--- src/rtl/nodf_mon_pkg.sv ---
// Package: nodf_mon_pkg
// Shared types and helpers for the non-dataflow upc loop performance monitor.
//   mod_state_e  : module handshake tracker states
//   loop_state_e : pipelined loop invocation tracker states
//   sat_inc      : saturating increment on a wide word, clamped at a caller-given maximum
//   Cnt*         : slot indices of the event counters inside the monitor's counter bank
package nodf_mon_pkg;

    typedef enum logic {M_IDLE, M_BUSY} mod_state_e;
    typedef enum logic {L_IDLE, L_RUN}  loop_state_e;

    // Widest counter supported; narrower counters zero-extend into this word.
    localparam int unsigned SatMaxW = 64;
    typedef logic [SatMaxW-1:0] sat_word_t;

    function automatic sat_word_t sat_inc(input sat_word_t val, input sat_word_t max_val);
        return (val >= max_val) ? max_val : val + sat_word_t'(1);
    endfunction

    localparam int unsigned NumCnt       = 9;
    localparam int unsigned CntModStart  = 0;
    localparam int unsigned CntModDone   = 1;
    localparam int unsigned CntModBusy   = 2;
    localparam int unsigned CntLoopInv   = 3;
    localparam int unsigned CntIterStart = 4;
    localparam int unsigned CntIterEnd   = 5;
    localparam int unsigned CntQuit      = 6;
    localparam int unsigned CntLoopCyc   = 7;
    localparam int unsigned CntLoopStall = 8;

endpackage

--- src/rtl/sat_counter.sv ---
// Module: sat_counter
// Saturating event counter with synchronous clear and a freeze input.
//   clock  : posedge clock
//   clr    : synchronous clear, wins over everything
//   en     : count this cycle
//   freeze : hold the current value regardless of en
//   cnt    : counter value, sticks at all-ones
module sat_counter
    import nodf_mon_pkg::*;
#(
    parameter int unsigned CNT_W = 32
) (
    input  logic             clock,
    input  logic             clr,
    input  logic             en,
    input  logic             freeze,
    output logic [CNT_W-1:0] cnt
);

    localparam logic [CNT_W-1:0] CntMax = '1;

    logic [CNT_W-1:0] cnt_d, cnt_q;

    always_comb begin
        cnt_d = cnt_q;
        if (en && !freeze) begin
            cnt_d = CNT_W'(sat_inc(sat_word_t'(cnt_q), sat_word_t'(CntMax)));
        end
    end

    always_ff @(posedge clock) begin
        if (clr) begin
            cnt_q <= '0;
        end else begin
            cnt_q <= cnt_d;
        end
    end

    assign cnt = cnt_q;

endmodule

--- src/rtl/nodf_upc_loop_monitor.sv ---
// Module: nodf_upc_loop_monitor
// Passive performance monitor for one HLS block and one pipelined upc loop inside it.
//   clock, reset (sync, active-high), finish (freezes counters)
//   ap_*          : module handshake probes
//   cur_state and *_state/_block/_enable : loop FSM probes and reference encodings
//   loop_*        : loop handshake probes, quit_at_end selects quit accounting
//   mod_*, loop_*, iter_*, quit_cnt, last_ii : registered statistics
//   frozen        : sticky once finish is seen; dump_valid pulses on that cycle
module nodf_upc_loop_monitor
    import nodf_mon_pkg::*;
#(
    parameter int unsigned STATE_W = 10,
    parameter int unsigned CNT_W   = 32
) (
    input  logic               clock,
    input  logic               reset,
    input  logic               finish,
    input  logic               ap_start,
    input  logic               ap_ready,
    input  logic               ap_done,
    input  logic               ap_continue,
    input  logic [STATE_W-1:0] cur_state,
    input  logic [STATE_W-1:0] iter_start_state,
    input  logic [STATE_W-1:0] iter_end_state,
    input  logic [STATE_W-1:0] quit_state,
    input  logic               iter_start_block,
    input  logic               iter_end_block,
    input  logic               quit_block,
    input  logic               iter_start_enable,
    input  logic               iter_end_enable,
    input  logic               quit_enable,
    input  logic               loop_start,
    input  logic               loop_ready,
    input  logic               loop_done,
    input  logic               loop_continue,
    input  logic               quit_at_end,
    output logic               mod_busy,
    output logic [CNT_W-1:0]   mod_start_cnt,
    output logic [CNT_W-1:0]   mod_done_cnt,
    output logic [CNT_W-1:0]   mod_busy_cycles,
    output logic               loop_active,
    output logic [CNT_W-1:0]   loop_inv_cnt,
    output logic [CNT_W-1:0]   iter_start_cnt,
    output logic [CNT_W-1:0]   iter_end_cnt,
    output logic [CNT_W-1:0]   quit_cnt,
    output logic [CNT_W-1:0]   loop_cycles,
    output logic [CNT_W-1:0]   loop_stall_cycles,
    output logic [CNT_W-1:0]   last_ii,
    output logic               frozen,
    output logic               dump_valid
);

    localparam logic [CNT_W-1:0] CntMax = '1;

    logic        at_istart, at_iend, mdone, istart, iend, iquit;
    logic        loop_accept, busy_cycle, stall, unused_loop_ready;
    mod_state_e  mod_state_d, mod_state_q;
    loop_state_e loop_state_d, loop_state_q;
    logic        frozen_d, frozen_q, dump_valid_d, dump_valid_q;
    logic        ii_first_d, ii_first_q;
    logic [CNT_W-1:0]  ii_cnt_d, ii_cnt_q, last_ii_d, last_ii_q;
    logic [NumCnt-1:0] cnt_en;
    logic [CNT_W-1:0]  cnt_val [NumCnt];

    // Probed only for completeness of the loop handshake; it carries no statistic.
    assign unused_loop_ready = loop_ready;

    assign at_istart = (cur_state == iter_start_state);
    assign at_iend   = (cur_state == iter_end_state);
    assign mdone     = ap_done & ap_continue;
    assign istart    = at_istart & iter_start_enable & ~iter_start_block;
    assign iend      = at_iend & iter_end_enable & ~iter_end_block;
    assign iquit     = (cur_state == quit_state) & quit_enable & ~quit_block;

    assign loop_accept = loop_start & (loop_state_q == L_IDLE);
    // The accepting cycle itself counts as busy, through the done cycle inclusive.
    assign busy_cycle  = (mod_state_q == M_BUSY) | ap_start;
    assign stall       = (loop_state_q == L_RUN) &
                         ((at_istart & iter_start_block) | (at_iend & iter_end_block));

    assign cnt_en[CntModStart]  = ap_start & ap_ready;
    assign cnt_en[CntModDone]   = mdone;
    assign cnt_en[CntModBusy]   = busy_cycle;
    assign cnt_en[CntLoopInv]   = loop_accept;
    assign cnt_en[CntIterStart] = istart;
    // Without quit_at_end an early quit closes the open iteration.
    assign cnt_en[CntIterEnd]   = iend | (iquit & ~quit_at_end);
    assign cnt_en[CntQuit]      = iquit;
    assign cnt_en[CntLoopCyc]   = (loop_state_q == L_RUN);
    assign cnt_en[CntLoopStall] = stall;

    for (genvar i = 0; i < NumCnt; i++) begin : g_cnt
        sat_counter #(.CNT_W(CNT_W)) u_cnt (
            .clock  (clock),
            .clr    (reset),
            .en     (cnt_en[i]),
            .freeze (frozen_q),
            .cnt    (cnt_val[i])
        );
    end

    always_comb begin
        mod_state_d = mod_state_q;
        unique case (mod_state_q)
            M_IDLE: if (ap_start) mod_state_d = M_BUSY;
            M_BUSY: if (mdone && !ap_start) mod_state_d = M_IDLE;
        endcase
    end

    always_comb begin
        loop_state_d = loop_state_q;
        unique case (loop_state_q)
            L_IDLE: if (loop_start) loop_state_d = L_RUN;
            L_RUN:  if (loop_done && loop_continue) loop_state_d = L_IDLE;
        endcase
    end

    // Initiation interval: cycles since the previous istart of the same invocation.
    always_comb begin
        ii_cnt_d   = ii_cnt_q;
        last_ii_d  = last_ii_q;
        ii_first_d = ii_first_q;
        if (!frozen_q) begin
            if (istart) begin
                last_ii_d  = (ii_first_q || loop_accept) ? '0 : ii_cnt_q;
                ii_cnt_d   = CNT_W'(1);
                ii_first_d = 1'b0;
            end else begin
                ii_cnt_d = CNT_W'(sat_inc(sat_word_t'(ii_cnt_q), sat_word_t'(CntMax)));
                if (loop_accept) ii_first_d = 1'b1;
            end
        end
    end

    assign frozen_d     = frozen_q | finish;
    assign dump_valid_d = finish & ~frozen_q;

    always_ff @(posedge clock) begin
        if (reset) begin
            mod_state_q  <= M_IDLE;
            loop_state_q <= L_IDLE;
            frozen_q     <= 1'b0;
            dump_valid_q <= 1'b0;
            ii_first_q   <= 1'b1;
            ii_cnt_q     <= '0;
            last_ii_q    <= '0;
        end else begin
            mod_state_q  <= mod_state_d;
            loop_state_q <= loop_state_d;
            frozen_q     <= frozen_d;
            dump_valid_q <= dump_valid_d;
            ii_first_q   <= ii_first_d;
            ii_cnt_q     <= ii_cnt_d;
            last_ii_q    <= last_ii_d;
        end
    end

    assign mod_busy          = (mod_state_q == M_BUSY);
    assign loop_active       = (loop_state_q == L_RUN);
    assign mod_start_cnt     = cnt_val[CntModStart];
    assign mod_done_cnt      = cnt_val[CntModDone];
    assign mod_busy_cycles   = cnt_val[CntModBusy];
    assign loop_inv_cnt      = cnt_val[CntLoopInv];
    assign iter_start_cnt    = cnt_val[CntIterStart];
    assign iter_end_cnt      = cnt_val[CntIterEnd];
    assign quit_cnt          = cnt_val[CntQuit];
    assign loop_cycles       = cnt_val[CntLoopCyc];
    assign loop_stall_cycles = cnt_val[CntLoopStall];
    assign last_ii           = last_ii_q;
    assign frozen            = frozen_q;
    assign dump_valid        = dump_valid_q;

endmodule

--- config.mk ---
export PLATFORM = asap7
export DESIGN_NAME = nodf_upc_loop_monitor
export DESIGN_NICKNAME = d
export VERILOG_FILES = /design/src/rtl/nodf_mon_pkg.sv /design/src/rtl/sat_counter.sv /design/src/rtl/nodf_upc_loop_monitor.sv
export SDC_FILE = /design/constraint.sdc
export NUM_CORES = 1
export LEC_CHECK = 0
export BUFFER_PORTS_ARGS = -buffer_cell BUFx3_ASAP7_75t_R
export CAP_MARGIN = 20
export CORE_AREA = 1 1 28.2 28.4
export CORNER = TC
export CTS_BUF_LIST = BUFx4_ASAP7_75t_R BUFx8_ASAP7_75t_R
export CTS_CLUSTER_SIZE = 30
export DETAILED_ROUTE_END_ITERATION = 12
export DIE_AREA = 0 0 29.2 29.4
export PLACE_DENSITY = 0.67
export SLEW_MARGIN = 10
export SYNTH_ARGS = -nofsm -noshare
export SYNTH_HDL_FRONTEND = slang
export SYNTH_SLANG_ARGS = --single-unit
--- constraint.sdc ---
# times in ps, capacitances in fF
create_clock -name clock -period 400 [get_ports clock]
set_input_delay 0 -clock clock [delete_from_list [all_inputs] [get_ports clock]]
set_output_delay 0 -clock clock [all_outputs]
set_load 2 [all_outputs]
==> results.toml, run 1 <==
[floorplanning]
rows = 101
io_pins = 382
die_w_um = 29.20
die-area_um2 = 858.5
die_y_um = 29.40
initial_core_util = 0.3940
core_area_um2 = 740.7

[setup_path]
cp_data_arrival_time_ps = 443
startpoint_type = "flop"
reg2reg_slack_ps = 24
crit_path_end_kind = "flop"
regToRegStartpoint = "g_cnt[8].u_cnt.cnt[1]"
cp-endpoint = "g_cnt[8].u_cnt.cnt[18]"
startpoint = "g_cnt[8].u_cnt.cnt[1]"
r2r_cells = 6
worstSetupPathType = "flop to flop"
path_max_fanout = 13
reg2reg_to = "g_cnt[8].u_cnt.cnt[18]"
crit_required_ps = 467

[power]
total_power_uw = 2165
swShare = 0.2183
comb_power_share = 0.058
powerDensity_nw_per_um2 = 6304
p_clk_frac = 0.448
p_switching_uw = 472.6
p_leak_uw = 0.3614
pwr-share-seq = 0.494
peakVddDrop_mv = 4.759
p_int_uw = 1692

[layout]
num_antenna_cells = 0
fin_area_um2 = 343.4
syn2layout_area_growth_pct = 17.67
fin_nets = 2747
drive_above_1_share = 0.3742

[placed_design]
place_area_um2 = 328.4
io_buffer_count = 380
place_hpwl_um = 5513
gp_congestion = 0.5670

[synth]
synth_top_area_frac = 0.3568
synth_cell_types = 37
ys.flop_type = "DFFHQNx1"
synth_seq_cells = 357
synth.most_common_cell = "INVx1"
synthTopCellsByArea = "DFFHQNx1 36%, XNOR2x2 11%, OR3x1 6.4%"
syn_nets = 2351
yosys.area.top_type = "DFFHQNx1"
ys_warn_count = 1
async_reset_ff_frac = 0
syn-instance-count = 2293
netlist_area_um2 = 291.8
avgSynthCellArea_um2 = 0.1273
synth-seq-area-share = 0.3568
ys_top_cells_by_count = "381 x INVx1, 357 x DFFHQNx1, 213 x OR3x1, 205 x XNOR2x2, 161 x OR4x1"

[timing]
rsz0062_at_grt = "false"
holdWs_ps = 3.990
post-route-period-util = 0.9405
slew_headroom = 0.3640
slew_viol_final = 0
tightest_slew_ps = 203.5
tns_ps = 0
fmax_ghz = 2.658
final_hold_viol_count = 0
setup_viol = 0
timing.clock.skew_ps = 6.130
min_period_ps = 376.2

[clock_tree]
clkLatencyLatePin_ps = 88
numCtsBuffers = 46
clockBufferDepth = 3
cts_max_level = 2
cts_tree = "built"
root_buffer = "BUFx8"
path_clk_slew_ps = 16
cts.sinks = 357
cts_setup_buffers = 0
hold_buffers = 33

[worst_hold_path]
hold_path_class = "input port to flop"

[routing]
ant_nets = 0
wl_m2_um = 2848
wl_m3_um = 3495
vias = 22480
wl_per_cell_um = 2.483
drc = 0
drt-pass1-iter-count = 4
dr_wl_m4_um = 770
drt-initial-drc-count = 423
via_per_inst = 7.552
routed_wl_um = 7390

[grt]
grt_max_degree = 78
grt_pass1_wl_um = 11250
track_usage = 0.1001
grt_pass1_vias = 20950
gr-total-overflow = 0

[status]
status = "finished clean"

[run]
cap_violations = 0
[kinds of logic (layout without fill, tap and decap cells)]
family / after synthesis / after routing / share of synthesized area
xor gates and xnor gates: 227 / 227 / 0.1248
buffers and inverters: 506 / 936 / 0.09039
AOI/OAI and AO/OA: 502 / 502 / 0.1972
DFF: 357 / 357 / 0.3568
and+or+nand+nor: 701 / 701 / 0.2309
[through the flow]
stage	worst slack, ps	util	std cells
2_1_floorplan	47.22	-	2293
3_3_place_gp	34.40	0.4434	2861
3_5_place_dp	30.40	0.4434	2861
4_1_cts	29.74	0.4636	2976
5_1_grt	14.96	0.4636	2976
6_report	23.78	0.4636	2976
[power by group through the flow]
stage               clock network (uW)  registers [uW]  logic (uW)
global placement                     0            1100         118
CTS                                982            1070         126
global route                      1020            1070         131
floorplan                            0            1100        82.3
finish                             970            1070         125
detailed placement                   0            1100         119
[how the worst min path moves through the flow]
stage | cells past startpoint | startpoint | slack, ps | endpoint
after floorplan | 1 | finish | 3 | dump_valid
after global placement | 2 | finish | 24 | dump_valid
after detailed placement | 2 | finish | 24 | dump_valid
after CTS | 6 | iter_end_state[7] | 1 | g_cnt[8].u_cnt.cnt[15]
after global routing | 6 | ap_ready | 3 | g_cnt[0].u_cnt.cnt[0]
final | 6 | ap_ready | 4 | g_cnt[0].u_cnt.cnt[0]
[sequential cells by signal, summed over array words and instances, names as in the netlist]
name,cells
g_cnt.u_cnt.cnt,288
ii_cnt_q,32
frozen,1
mod_busy,1
loop_active,1
last_ii,32
ii_first_q,1
dump_valid,1
[final cells by class]
cell class | instances | area, um2
tap | 253 | 7.377
timing repair buffer | 471 | 41.29
sequential | 357 | 104.1
clock inverter | 7 | 0.4957
inverter | 383 | 16.83
fill | 3734 | 397.3
multi-input combinational | 1430 | 161.3
clock buffer | 75 | 11.96
[cells in the final DEF, fill, tap and decap left out, types with 32 or more instances in the layout]
cell type,count
OAI21x1,76
OR5x1,66
OR2x2,73
BUFx2,32
NOR2x1,83
XNOR2x2,205
OR3x1,213
OA21x2,118
AOI21x1,145
INVx1,380
OR4x1,161
DFFHQNx1,357
AO21x1,75
NAND2x1,34
BUFx8,60
BUFx3,431
[routing by layer]
metal  global-route usage  vias up  part of all wire
M7                      0        -                 0
M6                      0        0                 0
M5                0.02336        0             0.037
M4                0.03553      298              0.10
M3                 0.1982     1311              0.47
M2                 0.2312    12240              0.39
M1                      -     8630                 -
[worst max-delay path, stage by stage (launching register included)]
cell,delay [ps]
DFFHQNx1,71
OR5x1,66
OR4x1,47
OR3x1,49
NOR3x1,25
NOR2x1,63
AOI221x1,28
(Power assumes the default switching activity.)
==> run 2, diff against run 1 <==
ABC_AREA = 1   (was unset)
CORE_AREA = 0.5 0.5 29.3 29.5   (was 1 1 28.2 28.4)
DIE_AREA = 0 0 29.8 30   (was 0 0 29.2 29.4)
PLACE_DENSITY = 0.73   (was 0.67)
==> run 2 against run 1 <==
Clock power down 2%. Combinational power up 7%. Die area up 4.1%. First-iteration DRC count down 2.4%. Design area up 25%. Sequential share of layout area down 6.1 points. Sequential power about the same. Wire length up 21%. Setup slack better by 23 ps. Count of clock-buffer cells in the layout down 4. Critical endpoint is now g_cnt[6].u_cnt.cnt[16]. Largest cell class unchanged.
==> results.toml, run 2 <==
[power]
total_power_uw = 2155
p_clk_frac = 0.442
p_switching_uw = 495.5
pwr-share-seq = 0.496
peakVddDrop_mv = 2.135
comb_power_share = 0.062
powerDensity_nw_per_um2 = 5023
p_int_uw = 1659
swShare = 0.2299
p_leak_uw = 0.4372

[layout]
drive_above_1_share = 0.2959
largest_reg_flops = 288
instances_no_fill = 3931
final_common_cell = "INVx1"
final_cell_mix = "421 x INVx1, 410 x BUFx3, 368 x NOR2x1"
fin_nets = 3688
syn2layout_area_growth_pct = 13.46
utilization = 0.5170
num_antenna_cells = 0
fill_cells = 4429

[grt]
grt_max_degree = 86
track_usage = 0.1190
grt_pass1_vias = 25900
grt_pass1_wl_um = 13740
gr-total-overflow = 0

[synth]
ys_top_cells_by_count = "422 x INVx1, 368 x NOR2x1, 362 x NAND2x1, 357 x DFFHQNx1, 344 x AOI21x1"
synth-compound-area-share = 0.2088
synth-simple-area-share = 0.3655
avgSynthCellArea_um2 = 0.1171
ys.flop_type = "DFFHQNx1"
synth_comb_area_leader = "simple AND/OR/NAND/NOR gates"
syn_nets = 3289
async_reset_ff_frac = 0
synth.most_common_cell = "INVx1"
synth_top_area_frac = 0.2753
synth_seq_cells = 357
ys_warn_count = 1
netlist_area_um2 = 378.2
yosys.area.top_type = "DFFHQNx1"
synthTopCellsByArea = "DFFHQNx1 28%, AOI21x1 11%, NOR2x1 8.5%"
synthAdderAreaFrac = 0
synth_xor_xnor_area_share = 0.06882
synth-seq-area-share = 0.2753
synth_cell_types = 41
syn-instance-count = 3231

[timing]
slew_viol_final = 0
tns_ps = 0
setup_viol = 0
timing.clock.skew_ps = 8.291
fmax_ghz = 2.830
tightest_slew_ps = 301.6
min_period_ps = 353.4
post-route-period-util = 0.8835
slew_headroom = 0.05740
rsz0062_at_grt = "false"
final_hold_viol_count = 0

[routing]
routed_wl_um = 8974
drt-initial-drc-count = 413
vias = 28170
wl_per_cell_um = 2.283
drc = 0
via_per_inst = 7.167
wl_m2_um = 3515
dr_wl_m4_um = 981
wl_m3_um = 4194
drt-pass1-iter-count = 5
ant_nets = 0

[clock_tree]
cts_max_level = 2
clockBufferDepth = 3
cts_resized = 0
cts_tree = "built"
root_buffer = "BUFx8"
numCtsBuffers = 47
cts.sinks = 357
path_clk_slew_ps = 15
clkLatencyLatePin_ps = 91

[setup_path]
cp_data_arrival_time_ps = 418
crit_required_ps = 465
startpoint_type = "flop"
crit_buf_inv = 2
path_delay_family = "simple AND/OR/NAND/NOR gates"
path_cells = "INVx3, OR3x1, NOR3x1, NAND2x1, BUFx3, AO21x1, AOI21x1"
slowest_delay_ps = 71
worstSetupPathType = "flop to flop"
crit_path_end_kind = "flop"
path_max_fanout = 48
critPathSlowestCell = "DFFHQNx1"

[floorplanning]
initial_core_util = 0.4557
die_y_um = 30
io_pins = 382
rows = 107
die_w_um = 29.80
core_area_um2 = 830.0
die-area_um2 = 894.0

[placed_design]
place_hpwl_um = 6936
io_buffer_count = 380
gp_congestion = 0.5880
dp_cells = 3808

[run]
cap_violations = 0

[status]
status = "finished clean"

[worst_hold_path]
hold_path_class = "input port to flop"
[run 2: cell types whose count changed in the layout (fill, tap and decap cells not counted), sizes merged, moves of 66 or more]
cell,change
AND2,+158
AND3,+176
AOI21,+199
INV,+76
NAND2,+348
NAND3,+84
NOR2,+326
OR3,-164
OR4,-116
OR5,-66
XNOR2,-188
XOR2,+123
[run 2: stage by stage]
stage,hold WS [ps],cell area (um2),setup WS (ps)
after CTS,0.2843,429.1,57.48
after global placement,20.85,414.1,58.17
after global routing,2.337,429.1,42.20
after detailed placement,20.90,414.1,52.56
final,5.200,429.1,46.61
after floorplan,3.291,378.2,97.78
[run 2: tightest hold or removal path: stages]
cell and delay, ps:
BUFx2 13, BUFx3 14, BUFx2 16, AOI21x1 8, BUFx2 18, OA21x2 22
BUFx2 17
[run 2: cell type report]
type                    instances  area (um2)  share of cell area
multi-input cells            2301       243.2              0.5668
flip-flops and latches        357       104.1              0.2426
repair buffers                468       41.45             0.09660
inverters                     455       20.50             0.04777
clock buffers                  71       11.33             0.02640
well taps                     268       7.815             0.01821
clock inverters                11      0.6707            0.001563
[run 2: power groups by stage]
| stage | Sequential [uW] | Clock (uW) | Combinational [uW] |
|---|---|---|---|
| after global routing | 1070 | 1000 | 140 |
| after CTS | 1070 | 961 | 136 |
| after floorplan | 1100 | 0 | 92.7 |
| after global placement | 1100 | 0 | 129 |
| final | 1070 | 952 | 134 |
| after detailed placement | 1100 | 0 | 129 |
[run 2: layer usage]
layer	share of wire	track usage	vias to the layer above
M5	0.031	0.02418	2
M7	0	0	-
M3	0.47	0.2348	1540
M2	0.39	0.2865	15150
M1	-	-	11210
M4	0.11	0.03392	277
M6	0	0	0
[run 2: logic make-up (layout without fill, tap and decap cells)]
group | count (synthesis) | count (layout)
and+or+nand+nor | 1421 | 1421
buffers and inverters | 573 | 1005
AOI/OAI and AO/OA | 718 | 718
xor gates and xnor gates | 162 | 162
DFF | 357 | 357
[run 2: path summary, 6_finish.rpt]
path                     startpoint                      to  slack [ps]  depth (start not counted)
max                          frozen  g_cnt[6].u_cnt.cnt[16]          47                          7
min                   loop_continue             loop_active           5                          7
max reg2reg                  frozen  g_cnt[6].u_cnt.cnt[16]          47                          7
min reg2reg  g_cnt[7].u_cnt.cnt[16]  g_cnt[7].u_cnt.cnt[16]          65                          1
[run 2: timing repair]
| action | in CTS | in global routing |
|---|---|---|
| setup buffers | 0 | 0 |
| endpoints found under the hold margin | 182 | 0 |
| hold buffers | 41 | 0 |
==> run 3, diff against run 2 <==
ABC_CLOCK_PERIOD_IN_PS = 400   (was unset)
RECOVER_POWER = 25   (was unset)
==> run 3 against run 2 <==
Clock skew grew 0.27 ps. Via count increased by 0.29%. Sequential power is essentially flat. Register-to-register slack got worse by 4 ps. Sequential share of layout area up 0.15 points. Flip-flop and latch count stayed put. Final cell count is the same. Total power down 0.11%. Global-route usage unchanged. Worst hold slack better by 0.23 ps. Largest power group unchanged. Critical endpoint unchanged. Clock power about the same.
==> results.toml, run 3 (synthesized netlist as in run 2, its figures left out) <==
[status]
status = "finished clean"

[clock_tree]
cts.sinks = 357
numCtsBuffers = 47
hold_buffers = 41
cts_setup_buffers = 0
root_buffer = "BUFx8"
clockBufferDepth = 3
clkLatencyLatePin_ps = 91
cts_resized = 0
cts_max_level = 2
cts_tree = "built"
path_clk_slew_ps = 15

[layout]
syn2layout_area_growth_pct = 12.75
multi_input_area_um2 = 243.2
final_cell_mix = "440 x INVx1, 368 x NOR2x1, 362 x NAND2x1"
fill_cells = 4518
num_antenna_cells = 0
instances_no_fill = 3931
fin_nets = 3688
largest_reg_flops = 288
final_common_cell = "INVx1"
drive_above_1_share = 0.2907
ff_latch_area_um2 = 104.1

[timing]
tns_ps = 0
tightest_slew_ps = 279.0
fmax_ghz = 2.795
slew_headroom = 0.1281
rsz0062_at_grt = "false"
worst_slack_ps = 42.22
final_hold_viol_count = 0
setup_viol = 0
timing.clock.skew_ps = 8.565
min_period_ps = 357.8
post-route-period-util = 0.8944
slew_viol_final = 0

[routing]
drt-pass1-iter-count = 5
drc = 0
drt-initial-drc-count = 435
via_per_inst = 7.188
vias = 28260
ant_nets = 0
routed_wl_um = 8977
wl_per_cell_um = 2.284

[setup_path]
crit_path_end_kind = "flop"
crit_buf_inv = 2
path_cells = "INVx3, OR3x1, NOR3x1, NAND2x1, BUFx3, AO21x1, AOI21x1"
regToRegStartpoint = "frozen"
cp-endpoint = "g_cnt[6].u_cnt.cnt[16]"
startpoint = "frozen"
worstSetupPathType = "flop to flop"
slowest_delay_ps = 71
path_max_fanout = 48
startpoint_type = "flop"
crit_required_ps = 465
critPathSlowestCell = "DFFHQNx1"
cp_data_arrival_time_ps = 423
cp.depth = 7
path_delay_family = "simple AND/OR/NAND/NOR gates"
reg2reg_slack_ps = 42
r2r_cells = 7
reg2reg_to = "g_cnt[6].u_cnt.cnt[16]"

[placed_design]
dp_cells = 3808
io_buffer_count = 380
dp_slack_ps = 52.56
gp_congestion = 0.5880
place_hpwl_um = 6936

[floorplanning]
die_y_um = 30
rows = 107
die_w_um = 29.80
io_pins = 382
core_area_um2 = 830.0
die-area_um2 = 894.0
initial_core_util = 0.4557

[power]
p_leak_uw = 0.4261
powerDensity_nw_per_um2 = 5049
peakVddDrop_mv = 2.113

[grt]
track_usage = 0.1190
grt_max_degree = 86
grt_pass1_vias = 25900
grt_pass1_wl_um = 13740
gr-total-overflow = 0

[worst_hold_path]
hold_path_class = "input port to flop"

[run]
cap_violations = 0
run 3: cell count changes in the layout (fill, tap and decap cells not counted):
cell | previous run | this run
BUFx3 | 410 | 261
BUFx6f | 15 | 14
INVx2 | 38 | 20
INVx3 | 5 | 4
INVx1 | 421 | 440
BUFx10 | 2 | 1
BUFx2 | 41 | 192
run 3: worst min path at each step:
| stage | startpoint | endpoint | depth (start not counted) |
|---|---|---|---|
| 2_1_floorplan | finish | dump_valid | 1 |
| 3_3_place_gp | finish | dump_valid | 2 |
| 3_5_place_dp | finish | dump_valid | 2 |
| 4_1_cts | loop_continue | loop_active | 7 |
| 5_1_grt | loop_continue | loop_active | 7 |
| 6_report | loop_continue | loop_active | 7 |
run 3: metrics by stage:
step / power, uW / area [um2] / utilization / hold WS [ps]
6_report: 2153 / 426.4 / 0.5138 / 5.429
5_1_grt: 2208 / 426.4 / 0.5138 / 2.734
4_1_cts: 2167 / 429.1 / 0.5170 / 0.2843
3_5_place_dp: 1232 / 414.1 / 0.4989 / 20.90
3_3_place_gp: 1232 / 414.1 / 0.4989 / 20.85
2_1_floorplan: 1195 / 378.2 / - / 3.291
run 3: cell type report:
class	instances	area share
clock buffers	71	0.02657
well taps	268	0.01833
flip-flops and latches	357	0.2441
clock inverters	11	0.001573
multi-input cells	2301	0.5704
inverters	455	0.04739
repair buffers	468	0.09163
run 3: tightest hold or removal path, delay by kind of cell:
family	cells	cell delay (ps)
compound gates	2	30
buf+inv	5	80
run 3: power breakdown:
part | internal [uW] | switching (uW)
sequential | 1070 | 3.97
clock | 544 | 407
combinational | 48.2 | 83.5
total | 1660 | 495
run 3: layer usage:
layer / track usage / part of all wire / vias to the layer above / wire [um]
M1: - / - / 11210 / -
M2: 0.2865 / 0.39 / 15190 / 3519
M3: 0.2348 / 0.47 / 1573 / 4178
M4: 0.03392 / 0.11 / 283 / 989
M5: 0.02418 / 0.032 / 2 / 290
M6: 0 / 0 / 0 / 0
M7: 0 / 0 / - / 0
